## src/rtl/platform_scroller_pkg.sv

```systemverilog
// Shared types and defaults for the platform field: coordinate type, scroller states and the
// X-position selector used when a platform is (re)placed.
package platform_scroller_pkg;

  typedef logic [9:0] coord_t;

  localparam int unsigned SCREEN_W_DEF = 640;
  localparam int unsigned SCREEN_H_DEF = 480;

  typedef enum logic [1:0] {INIT, IDLE, SCROLL} scroll_state_t;

  // Fold the low 10 LFSR bits into 0..xr-1; valid while 2*xr >= 1024.
  function automatic coord_t xsel(input logic [15:0] v, input coord_t xr);
    coord_t r;
    r = v[9:0];
    return (r < xr) ? r : r - xr;
  endfunction

endpackage

```

## src/rtl/platform_scroller_if.sv

```systemverilog
// Scroll request and platform position bus between jumplogic (master) and the scroller (slave).
interface platform_scroller_if #(
  parameter int unsigned NUM_PLATS = 16
);
  logic                      frame_clk;
  logic                      scroll_en;
  logic [7:0]                scroll_amt;
  logic [10*NUM_PLATS-1:0]   plat_x;
  logic [10*NUM_PLATS-1:0]   plat_y;
  logic                      plat_valid;
  logic [15:0]               recycled;
  logic                      overrun;

  modport master (
    output frame_clk, scroll_en, scroll_amt,
    input  plat_x, plat_y, plat_valid, recycled, overrun
  );

  modport slave (
    input  frame_clk, scroll_en, scroll_amt,
    output plat_x, plat_y, plat_valid, recycled, overrun
  );
endinterface

```

## src/rtl/platform_scroller_lfsr16.sv

```systemverilog
// 16-bit Fibonacci LFSR (taps 16,14,13,11); free-running, reloads the seed on Reset.
module lfsr16 (
  input  logic        Clk,
  input  logic        Reset,
  input  logic [15:0] seed,
  output logic [15:0] q
);
  logic fb;

  assign fb = q[15] ^ q[13] ^ q[12] ^ q[10];

  always_ff @(posedge Clk) begin
    if (Reset) begin
      q <= seed;
    end else begin
      q <= {q[14:0], fb};
    end
  end
endmodule

```

## src/rtl/platform_scroller.sv

```systemverilog
// Owns the platform field: lays it out after reset, scrolls it once per frame edge and recycles
// platforms that fall off the bottom back to the top at a pseudo-random X.
module platform_scroller
  import platform_scroller_pkg::*;
#(
  parameter int unsigned NUM_PLATS = 16,
  parameter int unsigned SCREEN_W  = SCREEN_W_DEF,
  parameter int unsigned SCREEN_H  = SCREEN_H_DEF,
  parameter int unsigned PLAT_W    = 64,
  parameter int unsigned SPACING   = 30,
  parameter logic [15:0] LFSR_SEED = 16'hACE1
) (
  input  logic                Clk,
  input  logic                Reset,
  platform_scroller_if.slave  bus
);

  localparam int unsigned     IdxW    = $clog2(NUM_PLATS);
  localparam int unsigned     XRange  = SCREEN_W - PLAT_W;
  localparam logic [IdxW-1:0] LastIdx = IdxW'(NUM_PLATS - 1);

  if (NUM_PLATS < 2 || NUM_PLATS > 32 || SCREEN_H <= 255 || SCREEN_H > 1023 ||
      NUM_PLATS * SPACING > SCREEN_H || 2 * XRange < 1024 || XRange > 1023 ||
      LFSR_SEED == 16'h0000) begin : g_bad_params
    $error("platform_scroller: illegal parameter combination");
  end

  // frame_clk synchroniser and edge detect
  logic fc_s1, fc_s2, fc_s3;
  logic frame_tick;

  always_ff @(posedge Clk) begin
    if (Reset) begin
      fc_s1 <= 1'b0;
      fc_s2 <= 1'b0;
      fc_s3 <= 1'b0;
    end else begin
      fc_s1 <= bus.frame_clk;
      fc_s2 <= fc_s1;
      fc_s3 <= fc_s2;
    end
  end

  assign frame_tick = fc_s2 & ~fc_s3;

  logic [15:0] lfsr;

  lfsr16 u_lfsr (
    .Clk   (Clk),
    .Reset (Reset),
    .seed  (LFSR_SEED),
    .q     (lfsr)
  );

  scroll_state_t   state;
  logic [IdxW-1:0] idx;
  logic [7:0]      amt_q;
  logic [7:0]      pend_amt;
  logic            pending;
  logic            plat_valid_q;
  logic            overrun_q;
  logic [15:0]     recycled_q;
  coord_t          x_q [NUM_PLATS];
  coord_t          y_q [NUM_PLATS];

  coord_t      new_x;
  coord_t      init_y;
  logic [10:0] ny;
  logic        wrap;

  always_comb begin
    new_x  = xsel(lfsr, coord_t'(XRange));
    init_y = coord_t'(SCREEN_H - 1 - 32'(idx) * SPACING);
    ny     = {1'b0, y_q[idx]} + {3'b000, amt_q};
    wrap   = ny >= 11'(SCREEN_H);
  end

  always_ff @(posedge Clk) begin
    if (Reset) begin
      state        <= INIT;
      idx          <= '0;
      amt_q        <= '0;
      pend_amt     <= '0;
      pending      <= 1'b0;
      plat_valid_q <= 1'b0;
      overrun_q    <= 1'b0;
      recycled_q   <= '0;
      for (int i = 0; i < NUM_PLATS; i++) begin
        x_q[i] <= '0;
        y_q[i] <= '0;
      end
    end else begin
      case (state)
        INIT: begin
          x_q[idx] <= new_x;
          y_q[idx] <= init_y;
          if (frame_tick) begin
            if (pending) begin
              overrun_q <= 1'b1;
            end else begin
              pending  <= 1'b1;
              pend_amt <= bus.scroll_amt;
            end
          end
          if (idx == LastIdx) begin
            idx          <= '0;
            state        <= IDLE;
            plat_valid_q <= 1'b1;
          end else begin
            idx <= idx + 1'b1;
          end
        end

        IDLE: begin
          // A tick captured while busy is served before any new request
          if (pending) begin
            amt_q        <= pend_amt;
            pending      <= frame_tick;
            if (frame_tick) pend_amt <= bus.scroll_amt;
            idx          <= '0;
            state        <= SCROLL;
            plat_valid_q <= 1'b0;
          end else if (frame_tick && bus.scroll_en && bus.scroll_amt != 8'd0) begin
            amt_q        <= bus.scroll_amt;
            idx          <= '0;
            state        <= SCROLL;
            plat_valid_q <= 1'b0;
          end
        end

        SCROLL: begin
          if (wrap) begin
            y_q[idx] <= coord_t'(ny - 11'(SCREEN_H));
            x_q[idx] <= new_x;
            if (recycled_q != 16'hFFFF) recycled_q <= recycled_q + 16'd1;
          end else begin
            y_q[idx] <= ny[9:0];
          end
          if (frame_tick) begin
            if (pending) begin
              overrun_q <= 1'b1;
            end else begin
              pending  <= 1'b1;
              pend_amt <= bus.scroll_amt;
            end
          end
          if (idx == LastIdx) begin
            idx <= '0;
            // Pending frame chains straight into another pass; a tick landing now waits in IDLE
            if (pending) begin
              pending <= 1'b0;
              amt_q   <= pend_amt;
            end else begin
              state        <= IDLE;
              plat_valid_q <= 1'b1;
            end
          end else begin
            idx <= idx + 1'b1;
          end
        end

        default: state <= INIT;
      endcase
    end
  end

  always_comb begin
    bus.plat_x = '0;
    bus.plat_y = '0;
    for (int i = 0; i < NUM_PLATS; i++) begin
      bus.plat_x[10*i +: 10] = x_q[i];
      bus.plat_y[10*i +: 10] = y_q[i];
    end
  end

  assign bus.plat_valid = plat_valid_q;
  assign bus.recycled   = recycled_q;
  assign bus.overrun    = overrun_q;

endmodule
```

## src/flat_wrapper.sv

```systemverilog
// flat-port wrapper written by rule: the top's interface ports become plain ports
module platform_scroller_flat import platform_scroller_pkg::*;
#(
  parameter int unsigned NUM_PLATS = 16,
  parameter int unsigned SCREEN_W  = SCREEN_W_DEF,
  parameter int unsigned SCREEN_H  = SCREEN_H_DEF,
  parameter int unsigned PLAT_W    = 64,
  parameter int unsigned SPACING   = 30,
  parameter logic [15:0] LFSR_SEED = 16'hACE1
)
  (Clk, Reset, bus_frame_clk, bus_scroll_en, bus_scroll_amt, bus_plat_x, bus_plat_y, bus_plat_valid, bus_recycled, bus_overrun);
  platform_scroller_if #(.NUM_PLATS(NUM_PLATS)) bus_i ();
  input  logic Clk;
  input  logic Reset;
  input wire logic [$bits(bus_i.frame_clk)-1:0] bus_frame_clk;
  input wire logic [$bits(bus_i.scroll_en)-1:0] bus_scroll_en;
  input wire logic [$bits(bus_i.scroll_amt)-1:0] bus_scroll_amt;
  output wire logic [$bits(bus_i.plat_x)-1:0] bus_plat_x;
  output wire logic [$bits(bus_i.plat_y)-1:0] bus_plat_y;
  output wire logic [$bits(bus_i.plat_valid)-1:0] bus_plat_valid;
  output wire logic [$bits(bus_i.recycled)-1:0] bus_recycled;
  output wire logic [$bits(bus_i.overrun)-1:0] bus_overrun;
  assign bus_i.frame_clk = bus_frame_clk;
  assign bus_i.scroll_en = bus_scroll_en;
  assign bus_i.scroll_amt = bus_scroll_amt;
  assign bus_plat_x = bus_i.plat_x;
  assign bus_plat_y = bus_i.plat_y;
  assign bus_plat_valid = bus_i.plat_valid;
  assign bus_recycled = bus_i.recycled;
  assign bus_overrun = bus_i.overrun;
  platform_scroller #(.NUM_PLATS(NUM_PLATS), .SCREEN_W(SCREEN_W), .SCREEN_H(SCREEN_H), .PLAT_W(PLAT_W), .SPACING(SPACING), .LFSR_SEED(LFSR_SEED)) u_core (.Clk(Clk), .Reset(Reset), .bus(bus_i));
endmodule
```

## config.mk

```make
export PLATFORM = asap7
export DESIGN_NAME = platform_scroller_flat
export DESIGN_NICKNAME = d
export VERILOG_FILES = /design/src/rtl/platform_scroller_pkg.sv /design/src/rtl/platform_scroller_if.sv /design/src/rtl/platform_scroller_lfsr16.sv /design/src/rtl/platform_scroller.sv /design/src/flat_wrapper.sv
export SDC_FILE = /design/constraint.sdc
export NUM_CORES = 1
export LEC_CHECK = 0
export ABC_AREA = 0
export BUFFER_PORTS_ARGS = -buffer_cell BUFx2_ASAP7_75t_R
export CELL_PAD_IN_SITES_DETAIL_PLACEMENT = 1
export CELL_PAD_IN_SITES_GLOBAL_PLACEMENT = 1
export CORE_ASPECT_RATIO = 0.8
export CORE_UTILIZATION = 36
export CORNER = TC
export CTS_CLUSTER_DIAMETER = 15
export CTS_CLUSTER_SIZE = 28
export DETAILED_ROUTE_END_ITERATION = 6
export GPL_ROUTABILITY_DRIVEN = 0
export PLACE_DENSITY = 0.78
export SYNTH_ARGS = -nofsm -noshare
export SYNTH_HDL_FRONTEND = slang
export SYNTH_SLANG_ARGS = --single-unit
```

## constraint.sdc

```tcl
# times in ps, capacitances in fF
create_clock -name Clk -period 1020 [get_ports Clk]
set_clock_uncertainty 20 [all_clocks]
set_input_delay 204 -clock Clk [delete_from_list [all_inputs] [get_ports Clk]]
set_output_delay 204 -clock Clk [all_outputs]
set_load 5 [all_outputs]
```

# After elaboration in Yosys (flattened, before gate mapping)
# Memories as Yosys holds them, arrays and structs flattened. A register that Yosys moved wholly into a read port is not among the register bits.
# Index checks and enable logic that the tools add are counted.
word_totals:
  ff_bits: 60
  ram_bits: 320
  in_bits: 12
  out_inout_bits: 338
  wordCells: 117
  memories: 2
classes:
  n_addsub: 6
  n_mul: 1
  n_lt_le_gt_ge: 2
  eq_ne: 13
  muxes: 56
  bitwise_logic: 8
  reduce_logical: 17
memory_table:
  columns: ["name", "depth", "word_bits", "read_ports", "rd_ports_with_merged_regs", "write_ports", "line", "source"]
  rows:
  - ["u_core.x_q", 16, 10, 16, 0, 16, "platform_scroller.sv:63", "coord_t x_q [NUM_PLATS];"]
  - ["u_core.y_q", 16, 10, 17, 1, 16, "platform_scroller.sv:64", "coord_t y_q [NUM_PLATS];"]
ops:
  columns: ["operator", "count"]
  rows:
  - ["8-bit two-way mux", 8]
  - ["10-bit two-way mux", 6]
  - ["8-bit case mux with 2 select lines", 2]
  - ["4-bit two-way mux", 7]
  - ["1-bit two-way mux", 24]
  - ["10-bit OR reduction", 2]
  - ["16-bit by 1-bit adder with 16-bit output, second input constant", 1]
  - ["16-bit != test, second input constant", 1]
  - ["2-bit by 1-bit != test with 1-bit output, second input constant", 6]
  - ["10-bit by 8-bit adder with 11-bit output", 1]
  - ["11-bit by 9-bit greater-or-equal comparator with 1-bit output, second input constant", 1]
  - ["10-bit less-than comparator, second input constant", 1]
  - ["2-bit two-way mux", 5]
  - ["5-bit AND reduction", 2]
  - ["10-bit subtractor, second input constant", 1]
  - ["10-bit by 9-bit subtractor with 10-bit output, second input constant", 1]
  - ["9-bit by 9-bit subtractor with 10-bit output, first input constant", 1]
  - ["4-bit by 4-bit multiplier with 8-bit output, second input constant", 1]
  - ["4-bit case mux with 2 select lines", 1]
  - ["4-bit AND reduction", 2]
  - ["8-bit nonzero test", 1]
  - ["1-bit case mux with 3 select lines", 2]
  - ["2-bit case mux with 3 select lines", 1]
  - ["3-bit AND reduction", 2]
  - ["16 further kinds", 23]

# Depth between registers and ports, before layout
# Gate-level depths: netlist (run 1).
logic_depth:
  depth_word: 10
  depth_mapped: 18
  depth_no_buf: 13

# Hierarchy
# A second synthesis (run 1) with hierarchy kept.
unflattened:
  cells_unflattened: 2261
  area_unflattened_um2: 274.046
modules_own_cells:
  columns: ["module", "instances", "cells_per_inst", "area_each_um2", "seq_area_each_um2"]
  rows:
  - ["platform_scroller", 1, 2176, 263.883, 107.309]
  - ["lfsr16", 1, 85, 10.162, 4.666]

# Worst setup path before layout (run 1)
# Ideal clock, no wire load.
synth_timing:
  path_kind: "register to register"
  start: "reg (tool-made name)"
  end: "mem u_core.x_q[12][0] (netlist name)"
  t_arrival_ps: 549.5
  required_ps: 978.6
  slack_ps: 429.0
  path_stages_with_launch: 18
  path_buffers: 4
  synth_period_minus_slack_ps: 591.0
  cell_sequence: "DFFHQNx1 BUFx3 BUFx2 NAND2x1 OA211x2 OR3x1 AND3x1 NOR2x1 FAx1 NAND3x1 AND4x1 NOR3x1 OA211x2 AO21x2 BUFx6f BUFx3 AO21x1 OAI21x1"
synth_rtl:
  columns: ["element", "line"]
  rows:
  - ["end, declared", "platform_scroller.sv:63"]

==> out/results.tsv, run 1 <==
metric	value	unit
grt_max_degree	139	
slowest_stage	DFFHQNx3	
cts_buffers	17	
critPathMaxStageDelay	103	ps
maxCapViolations	0	
seq_area_frac_synth	0.399	
crit_arrival	871	ps
start_kind	register	
yosysUniqueCellTypes	42	
hold_path_depth	1	
worstHoldStart	u_core.u_lfsr.q[14]$_SDFF_PP0_	
setup_viol	0	
fin_cells	2796	
grt_pass1_wl	12.4	mm
cp.required	1077	ps
r2r_slack	206	ps
grt_util_all_layers	0.110	
postCtsSetupRepairBufs	0	
post_drt_wl_per_cell	3.07	um
synth.avg_cell_area	0.120	sq um
min_period_over_period	0.798	
drive_gt1_frac	0.305	
dpl.hpwl	6.31	mm
clkSinkCount	384	
min_path_type	reg2reg	
crit_chain	BUFx3, AND2x2, AO21x1, AO22x1, NOR3x1, NOR2x1, FAx1, AND3x1, OA211x2, NOR3x1, OA211x2, AO21x2, BUFx6f, NAND2x2, AO21x1	
synth_top_area_share	0.399	
dr.pass1.iters	4	
slew_headroom	-0.00420	
io_buffers	349	
drc	0	
fmax	1.23	GHz
crit_type	reg2reg	
drv_slew	8	
rr_worst_depth	15	
cts_resized	0	
post-route-util	0.397	
die_w	33.2	um
core_area	774	sq um
cp_top_family	simple AND/OR/NAND/NOR gates	
cp_max_fo	84	
syn_nets	2352	
insertion_delay	92	ps
die_h	27.0	um
ant_nets	0	
std_cell_rows	92	
multi_input_area	139	sq um
stdcell_area	308	sq um
r2r-end	u_core.x_q[11][8]$_SDFFCE_PN0P_	
dieArea	896	sq um
synthToLayoutAreaGrowth	9.61	%
nNetsFinal	2572	
clkSlewWorstSetupHoldPaths	21	ps
holdBufCountCts	0	
via_count	22200	
endpoint_kind	register	
diodes	0	
ff_latch_area	112	sq um
drt-total-wl	8.58	mm
ir_drop	0.00146	V
dpl.cell_count	2770	
async_reset_ff_frac	0	
crit_buf_inv	2	
hold_end	u_core.u_lfsr.q[15]$_SDFF_PP1_	
synth_top_area_cell	DFFHQNx1	
grt_pass1_vias	20600	
grt.overflow.total	0	
violations	max-slew violations	
finalHoldViolCount	0	
yosys-top-cells-area	DFFHQNx1 (40%), AO21x1 (10%), OAI21x1 (6.0%), INVx1 (5.9%), AND3x1 (3.8%)	
yosysWarnings	1	
initial_core_util	0.363	
cts_tree	done	
ys_ff_latch	384	
root_buffer	BUFx8	
ios	350	
yosys_most_used_dff	DFFHQNx1	
outcome	finished, violations left	
fin_ws	206	ps
rsz0062_at_grt	no	
finalSetupTns	0	ps
dp_slack	252	ps
p_leak	314	nW
drt_iter0_markers	459	
placed_cell_area	301	sq um
post-route-min-period	814	ps
cts.path.max_buffers	3	
avgViaCountPerCell	7.93	
fillerInstances	4865	
worst_pin_slew	321	ps
power_density	2810	nW/um^2
htreeDepth	1	
synthesis.area	281	sq um
syn_inst	2339	
## layout make-up
class	count	share of cell area
well taps	231	0.0219
repair buffers	364	0.0886
clock inverters	2	0.00152
flip-flops and latches	384	0.364
clock buffers	23	0.0177
multi-input cells	1410	0.452
inverters	382	0.0546
## per-layer routing
metal | track usage | up-vias | wire (um)
M1 | - | 8105 | -
M2 | 0.261 | 12400 | 3390
M3 | 0.224 | 1423 | 4060
M4 | 0.0311 | 275 | 859
M5 | 0.0193 | 2 | 275
M6 | 0 | 0 | 0
M7 | 0 | - | 0
## metrics by stage
stage / power, mW / hold WS [ps]
floorplan: 0.597 / 25.7
global placement: 0.619 / 26.5
detailed placement: 0.621 / 28.1
CTS: 0.868 / 28.1
global route: 0.883 / 29.7
finish: 0.865 / 26.9
## report_power, final
group          leakage, nW  internal [mW]  switching (mW)  total [mW]
Sequential            84.6          0.458          0.0121       0.470
Combinational          221         0.0505          0.0834       0.134
Clock                 8.63          0.112           0.149       0.261
## worst reg2reg max path: cells and delay by family, from the launching register on
| kind | cells | stage delay, ps |
|---|---|---|
| adder cells (fa/ha/maj) | 1 | 48 |
| buffers and inverters | 2 | 94 |
| flip-flops | 1 | 103 |
| AO/OA/AOI/OAI | 6 | 203 |
| AND/OR/NAND/NOR | 6 | 334 |
## synthesized netlist by cell type, drive strengths merged (38+ instances only)
library cell and instances:
AO32 38, OA21 98, OR2 107, AO21 327, INV 382, DFFHQN 384
BUF 163, OR3 88, NOR2 106, AND3 121, OA211 64, OAI21 145
NAND2 134, AND2 72
## state kept, by name, indices dropped and copies added (netlist names), named ones only
name,flops
u_core.x_q,160
u_core.amt_q,8
u_core.bus.plat_valid,1
u_core.pend_amt,8
u_core.pending,1
u_core.fc_s1,1
u_core.y_q,160
u_core.fc_s3,1
u_core.idx,4
u_core.u_lfsr.q,16
u_core.state,2
u_core.bus.overrun,1
u_core.fc_s2,1
u_core.bus.recycled,16
## cells in the final DEF, fill, tap and decap left out, types with 64 or more instances in the layout
| cell type | netlist | final |
|---|---|---|
| AND3x1 | 121 | 121 |
| OA21x2 | 98 | 98 |
| AO21x1 | 326 | 326 |
| OA211x2 | 64 | 64 |
| OR2x2 | 107 | 107 |
| OAI21x1 | 145 | 145 |
| NOR2x1 | 106 | 106 |
| AND2x2 | 72 | 72 |
| BUFx2 | 139 | 354 |
| INVx1 | 380 | 379 |
| DFFHQNx1 | 384 | 383 |
| NAND2x1 | 118 | 118 |
| OR3x1 | 88 | 88 |
## worst max path at each step
stage	to	startpoint	depth (start not counted)	slack [ps]
4_1_cts	u_core.y_q[5][5]$_SDFFCE_PN0P_	register	13	252
3_3_place_gp	u_core.y_q[1][5]$_SDFFCE_PN0P_	register	13	262
5_1_grt	u_core.x_q[11][9]$_SDFFCE_PN0P_	register	14	203
2_1_floorplan	u_core.x_q[12][0]$_SDFFCE_PN0P_	register	17	429
3_5_place_dp	u_core.y_q[3][5]$_SDFFCE_PN0P_	register	13	252
6_report	u_core.x_q[11][8]$_SDFFCE_PN0P_	register	15	206
## cell families (layout without fill, tap and decap cells)
group	count (synthesis)	in the layout	share of synthesized area
compound gates	718	718	0.265
xor+xnor	14	14	0.00805
fa+ha+maj	5	5	0.00260
buf+inv	545	771	0.106
flops	384	384	0.399
simple gates	673	673	0.219
(Power assumes the default switching activity.)
==> run 2: changes to the inputs <==
PLACE_DENSITY = 0.8   (was 0.78)
clock period = 659 ps   (was 1020 ps; I/O delays follow)
==> out/results.tsv, run 2 (synthesized netlist as in run 1, its figures left out) <==
metric	value	unit	change
rsz0062_at_grt	yes		
dpl.hpwl	6.48	mm	+2.6%
cp.required	723	ps	-354 ps
crit_type	reg2reg		
stdcell_area	315	sq um	+2.5%
drt-total-wl	8.73	mm	+1.7%
ff_latch_area	112	sq um	unchanged
top_layer	M7		
grt_max_degree	91		-35%
holdBufCountCts	0		unchanged
cp_max_fo	28		-67%
m4_length	978	um	+14%
fillerInstances	4945		+1.6%
fmax	1.51	GHz	+23%
wl_m3	4.16	mm	+2.4%
clkSinkCount	384		unchanged
rr_worst_depth	16		+1
drv_slew	0		-8
p_leak	332	nW	+5.5%
drive_gt1_frac	0.323		+0.0178
grt_pass1_vias	20800		+1.2%
insertion_delay	91	ps	about the same
whs	26.0	ps	-0.883 ps
ir_drop	0.00191	V	+31%
dieArea	896	sq um	unchanged
crit_arrival	724	ps	-146 ps
clkSlewWorstSetupHoldPaths	21	ps	about the same
ios	350		unchanged
hold_end	u_core.u_lfsr.q[15]$_SDFF_PP1_		
nNetsFinal	2638		+2.6%
hold_path_depth	1		unchanged
ant_nets	0		unchanged
worst_pin_slew	259	ps	-62.6 ps
slew_headroom	0.191		+0.195
root_buffer	BUFx8		
cts.path.max_buffers	3		unchanged
synthToLayoutAreaGrowth	12.3	%	
m2Wirelength	3.32	mm	-1.8%
io_buffers	349		unchanged
multi_input_area	139	sq um	about the same
outcome	finished, violations left		
die_h	27.0	um	unchanged
via_count	22600		+1.9%
grt_util_all_layers	0.111		+0.000511
die_w	33.2	um	unchanged
std_cell_rows	92		unchanged
worstHoldStart	u_core.u_lfsr.q[14]$_SDFF_PP0_		
cts_buffers	17		unchanged
top_regs	u_core.x_q x160, u_core.y_q x160		
grt_pass1_wl	12.5	mm	+0.75%
post-route-min-period	661	ps	-153 ps
grt.overflow.total	0		unchanged
post_drt_wl_per_cell	3.05	um	-0.68%
fin_cells	2862		+2.4%
dp_slack	4.87	ps	-247 ps
dr.pass1.iters	4		unchanged
drc	0		unchanged
finalHoldViolCount	0		unchanged
violations	negative setup slack		
mostFrequentLayoutCell	DFFHQNx1		
avgViaCountPerCell	7.89		-0.42%
placed_cell_area	305	sq um	+1.1%
endpoint_kind	register		
min_period_over_period	1.00		+0.205
dpl.cell_count	2802		+1.2%
cts_tree	done		
post-route-util	0.407		+0.00981
initial_core_util	0.363		unchanged
r2r_slack	-2	ps	-208 ps
diodes	0		unchanged
r2r-end	u_core.x_q[13][4]$_SDFFCE_PN0P_		
fin_ws	-1.74	ps	-208 ps
min_path_type	reg2reg		
maxCapViolations	0		unchanged
drt_iter0_markers	467		+1.7%
core_area	774	sq um	unchanged
setup_viol	2		+2
final_cell_mix	DFFHQNx1 (383), INVx1 (379), BUFx2 (354), AO21x1 (326), OAI21x1 (145)		
power_density	4280	nW/um^2	+52%
htreeDepth	1		unchanged
start_kind	register		
[run 2: cell types whose count changed in the layout (fill, tap and decap cells not counted), sizes merged]
| cell | previous run | this run |
|---|---|---|
| BUF | 387 | 453 |
| CKINVDC | 1 | 0 |
| INV | 383 | 384 |
[run 2: timing repair]
action / CTS / global route
setup endpoints to repair: 0 / 80
endpoints found under the hold margin: 0 / 0
gates resized for setup: 0 / 23
setup buffers: 0 / 28
[run 2: critical path, stage by stage (launching register included)]
cell and delay, ps:
DFFHQNx3 81, BUFx6f 30, BUFx12f 21, AND2x2 24
AO21x1 22, AO22x2 34, OA211x2 35, OR4x2 48
OA211x2 39, AO22x2 34, XNOR2x1 29, OA211x2 48
AO21x2 48, BUFx16f 41, NAND2x2 34, BUFx3 30
OAI21x1 10
[run 2: how the worst max path moves through the flow]
stage / startpoint / to / slack (ps) / depth (start not counted)
after floorplan: register / u_core.x_q[12][0]$_SDFFCE_PN0P_ / 68 / 17
after global placement: register / u_core.x_q[12][7]$_SDFFCE_PN0P_ / 16 / 15
after detailed placement: register / u_core.x_q[13][8]$_SDFFCE_PN0P_ / 5 / 15
after CTS: register / u_core.x_q[2][2]$_SDFFCE_PN0P_ / 6 / 16
after global routing: register / u_core.x_q[13][4]$_SDFFCE_PN0P_ / -9 / 16
final: register / u_core.x_q[13][4]$_SDFFCE_PN0P_ / -2 / 16
[run 2: where the power goes]
part | total, mW | internal, mW | switching [mW]
Clock | 0.402 | 0.173 | 0.229
Combinational | 0.222 | 0.0854 | 0.137
Sequential | 0.723 | 0.709 | 0.0145
Total | 1.35 | 0.967 | 0.381
[run 2: cell type report]
type | count | area share
clock buffer | 23 | 0.0173
clock inverter | 2 | 0.000463
inverter | 382 | 0.0533
multi-input combinational | 1410 | 0.441
sequential | 384 | 0.355
tap | 231 | 0.0214
timing repair buffer | 430 | 0.111
[run 2: per-stage QoR]
stage / setup TNS [ps] / power [mW]
finish: -2.09 / 1.35
global route: -174 / 1.37
CTS: 0 / 1.35
detailed placement: 0 / 0.967
global placement: 0 / 0.964
floorplan: 0 / 0.924
[run 2: metal layers]
layer	track usage	up-vias
M3	0.225	1522
M5	0.0189	2
M4	0.0341	283
M6	0	2
M7	0	-
M2	0.260	12500
M1	-	8238
==> run 3: changes to the inputs <==
PLACE_DENSITY = 0.78   (was 0.8)
clock period = 630 ps   (was 659 ps; I/O delays follow)
==> out/results.tsv, run 3 (synthesized netlist as in run 1, its figures left out) <==
metric	value	unit	change
grt_max_degree	147		+62%
drc	0		unchanged
rsz0062_at_grt	yes		
drive_gt1_frac	0.333		+0.0106
final_cell_mix	DFFHQNx1 (383), INVx1 (379), BUFx2 (354), AO21x1 (325), OAI21x1 (145)		
clkSlewWorstSetupHoldPaths	20	ps	about the same
root_buffer	BUFx8		
avgViaCountPerCell	7.88		-0.18%
maxCapViolations	0		unchanged
cts_buffers	17		unchanged
fin_cells	2901		+1.4%
grt_util_all_layers	0.113		+0.00188
synthToLayoutAreaGrowth	14.4	%	
crit_chain	BUFx6f, BUFx6f, BUFx16f, NAND2x1, OA211x2, OA33x2, AND3x4, OR3x1, OA211x2, AO22x2, XNOR2x1, OA211x2, AO21x2, BUFx6f, BUFx12f, NAND2x2, BUFx6f, OAI21x1		
dpl.hpwl	6.55	mm	+1.2%
mostFrequentLayoutCell	DFFHQNx1		
worst_path_most_repeated_cell	BUFx6f		
holdBufCountCts	0		unchanged
fillerInstances	4908		-0.75%
finalPower	1.43	mW	+5.8%
fin_ws	-1.44	ps	+0.295 ps
io_buffers	349		unchanged
power_density	4440	nW/um^2	+3.9%
via_count	22900		+1.2%
cp_top_family	compound AO/OA/AOI/OAI gates		
p_leak	344	nW	+3.7%
cp_max_fo	17		-39%
grt_pass1_vias	21000		+0.63%
crit_type	reg2reg		
finalHoldViolCount	0		unchanged
cp.required	686	ps	-37 ps
drt-total-wl	8.92	mm	+2.2%
fmax	1.58	GHz	+4.6%
initial_core_util	0.363		unchanged
endpoint_kind	register		
slew_headroom	0.00615		-0.185
outcome	finished, violations left		
grt_pass1_wl	12.7	mm	+1.2%
die_h	27.0	um	unchanged
start_kind	register		
htreeDepth	1		unchanged
nNetsFinal	2677		+1.5%
std_cell_rows	92		unchanged
dieArea	896	sq um	unchanged
clkSinkCount	384		unchanged
worst_pin_slew	318	ps	+59.2 ps
critPathMaxStageDelay	78	ps	-3 ps
violations	negative setup slack		
drt_iter0_markers	583		+25%
top_regs	u_core.x_q x160, u_core.y_q x160		
grt.overflow.total	0		unchanged
insertion_delay	93	ps	+2 ps
slowest_stage	DFFHQNx3		
die_w	33.2	um	unchanged
cts.path.max_buffers	3		unchanged
dpl.cell_count	2842		+1.4%
min_period_over_period	1.00		about the same
post-route-min-period	631	ps	-29.3 ps
drv_slew	0		unchanged
crit_buf_inv	6		+2
diodes	0		unchanged
post_drt_wl_per_cell	3.07	um	+0.79%
core_area	774	sq um	unchanged
ant_nets	0		unchanged
ir_drop	0.00205	V	+7.7%
min_path_type	reg2reg		
ios	350		unchanged
setup_viol	1		-1
cts_tree	done		
crit_arrival	687	ps	-37 ps
dr.pass1.iters	5		+1
[run 3: changes by cell type in the layout (fill, tap and decap cells not counted), moves of 2 or more]
| cell | before | now |
|---|---|---|
| AND3x1 | 121 | 119 |
| BUFx4f | 3 | 5 |
| BUFx3 | 48 | 65 |
| INVx3 | 2 | 0 |
| BUFx12f | 5 | 7 |
| BUFx6f | 21 | 37 |
[run 3: final cells by class]
| cell class | count | area, sq um | area share |
|---|---|---|---|
| clock buffers | 23 | 5.45 | 0.0170 |
| clock inverters | 2 | 0.467 | 0.00145 |
| well taps | 231 | 6.74 | 0.0210 |
| flip-flops and latches | 384 | 112 | 0.349 |
| inverters | 382 | 16.8 | 0.0523 |
| repair buffers | 468 | 40.3 | 0.126 |
| multi-input cells | 1411 | 139 | 0.434 |
[run 3: path summary, 6_finish.rpt]
check,from,cells after the start,slack [ps],end
worst min register to register,u_core.u_lfsr.q[14]$_SDFF_PP0_,1,26,u_core.u_lfsr.q[15]$_SDFF_PP1_
worst max register to register,register,18,-1,u_core.x_q[5][2]$_SDFFCE_PN0P_
worst max-delay path,register,18,-1,u_core.x_q[5][2]$_SDFFCE_PN0P_
worst min-delay path,u_core.u_lfsr.q[14]$_SDFF_PP0_,1,26,u_core.u_lfsr.q[15]$_SDFF_PP1_
[run 3: report_power, final]
group          switching, mW  total [mW]  internal, mW
sequential            0.0164       0.758         0.741
combinational          0.144       0.242        0.0976
clock                  0.244       0.426         0.182
[run 3: routing by layer]
layer  wire, um  global-route usage  vias up
M6            0                   0        0
M4          923              0.0295      280
M2         3480               0.269    12700
M1            -                   -     8317
M3         4300               0.231     1530
M7            0                   0        -
M5          218              0.0158        2
[run 3: through the flow]
step	instance area, sq um	util	setup slack (ps)	TNS, ps	hold slack (ps)
6_report	321	0.415	-1.44	-1.44	26.2
5_1_grt	321	0.415	-12.3	-692	22.9
2_1_floorplan	281	-	39.0	0	25.7
3_5_place_dp	309	0.399	-2.76	-6.30	26.7
4_1_cts	316	0.408	0.265	0	25.2
3_3_place_gp	309	0.399	4.91	0	26.5
[run 3: repair_timing]
item,CTS,global route
gates resized for setup,5,47
cloned,1,7
pin swaps,1,14
setup endpoints to repair,23,147
setup buffers,1,25
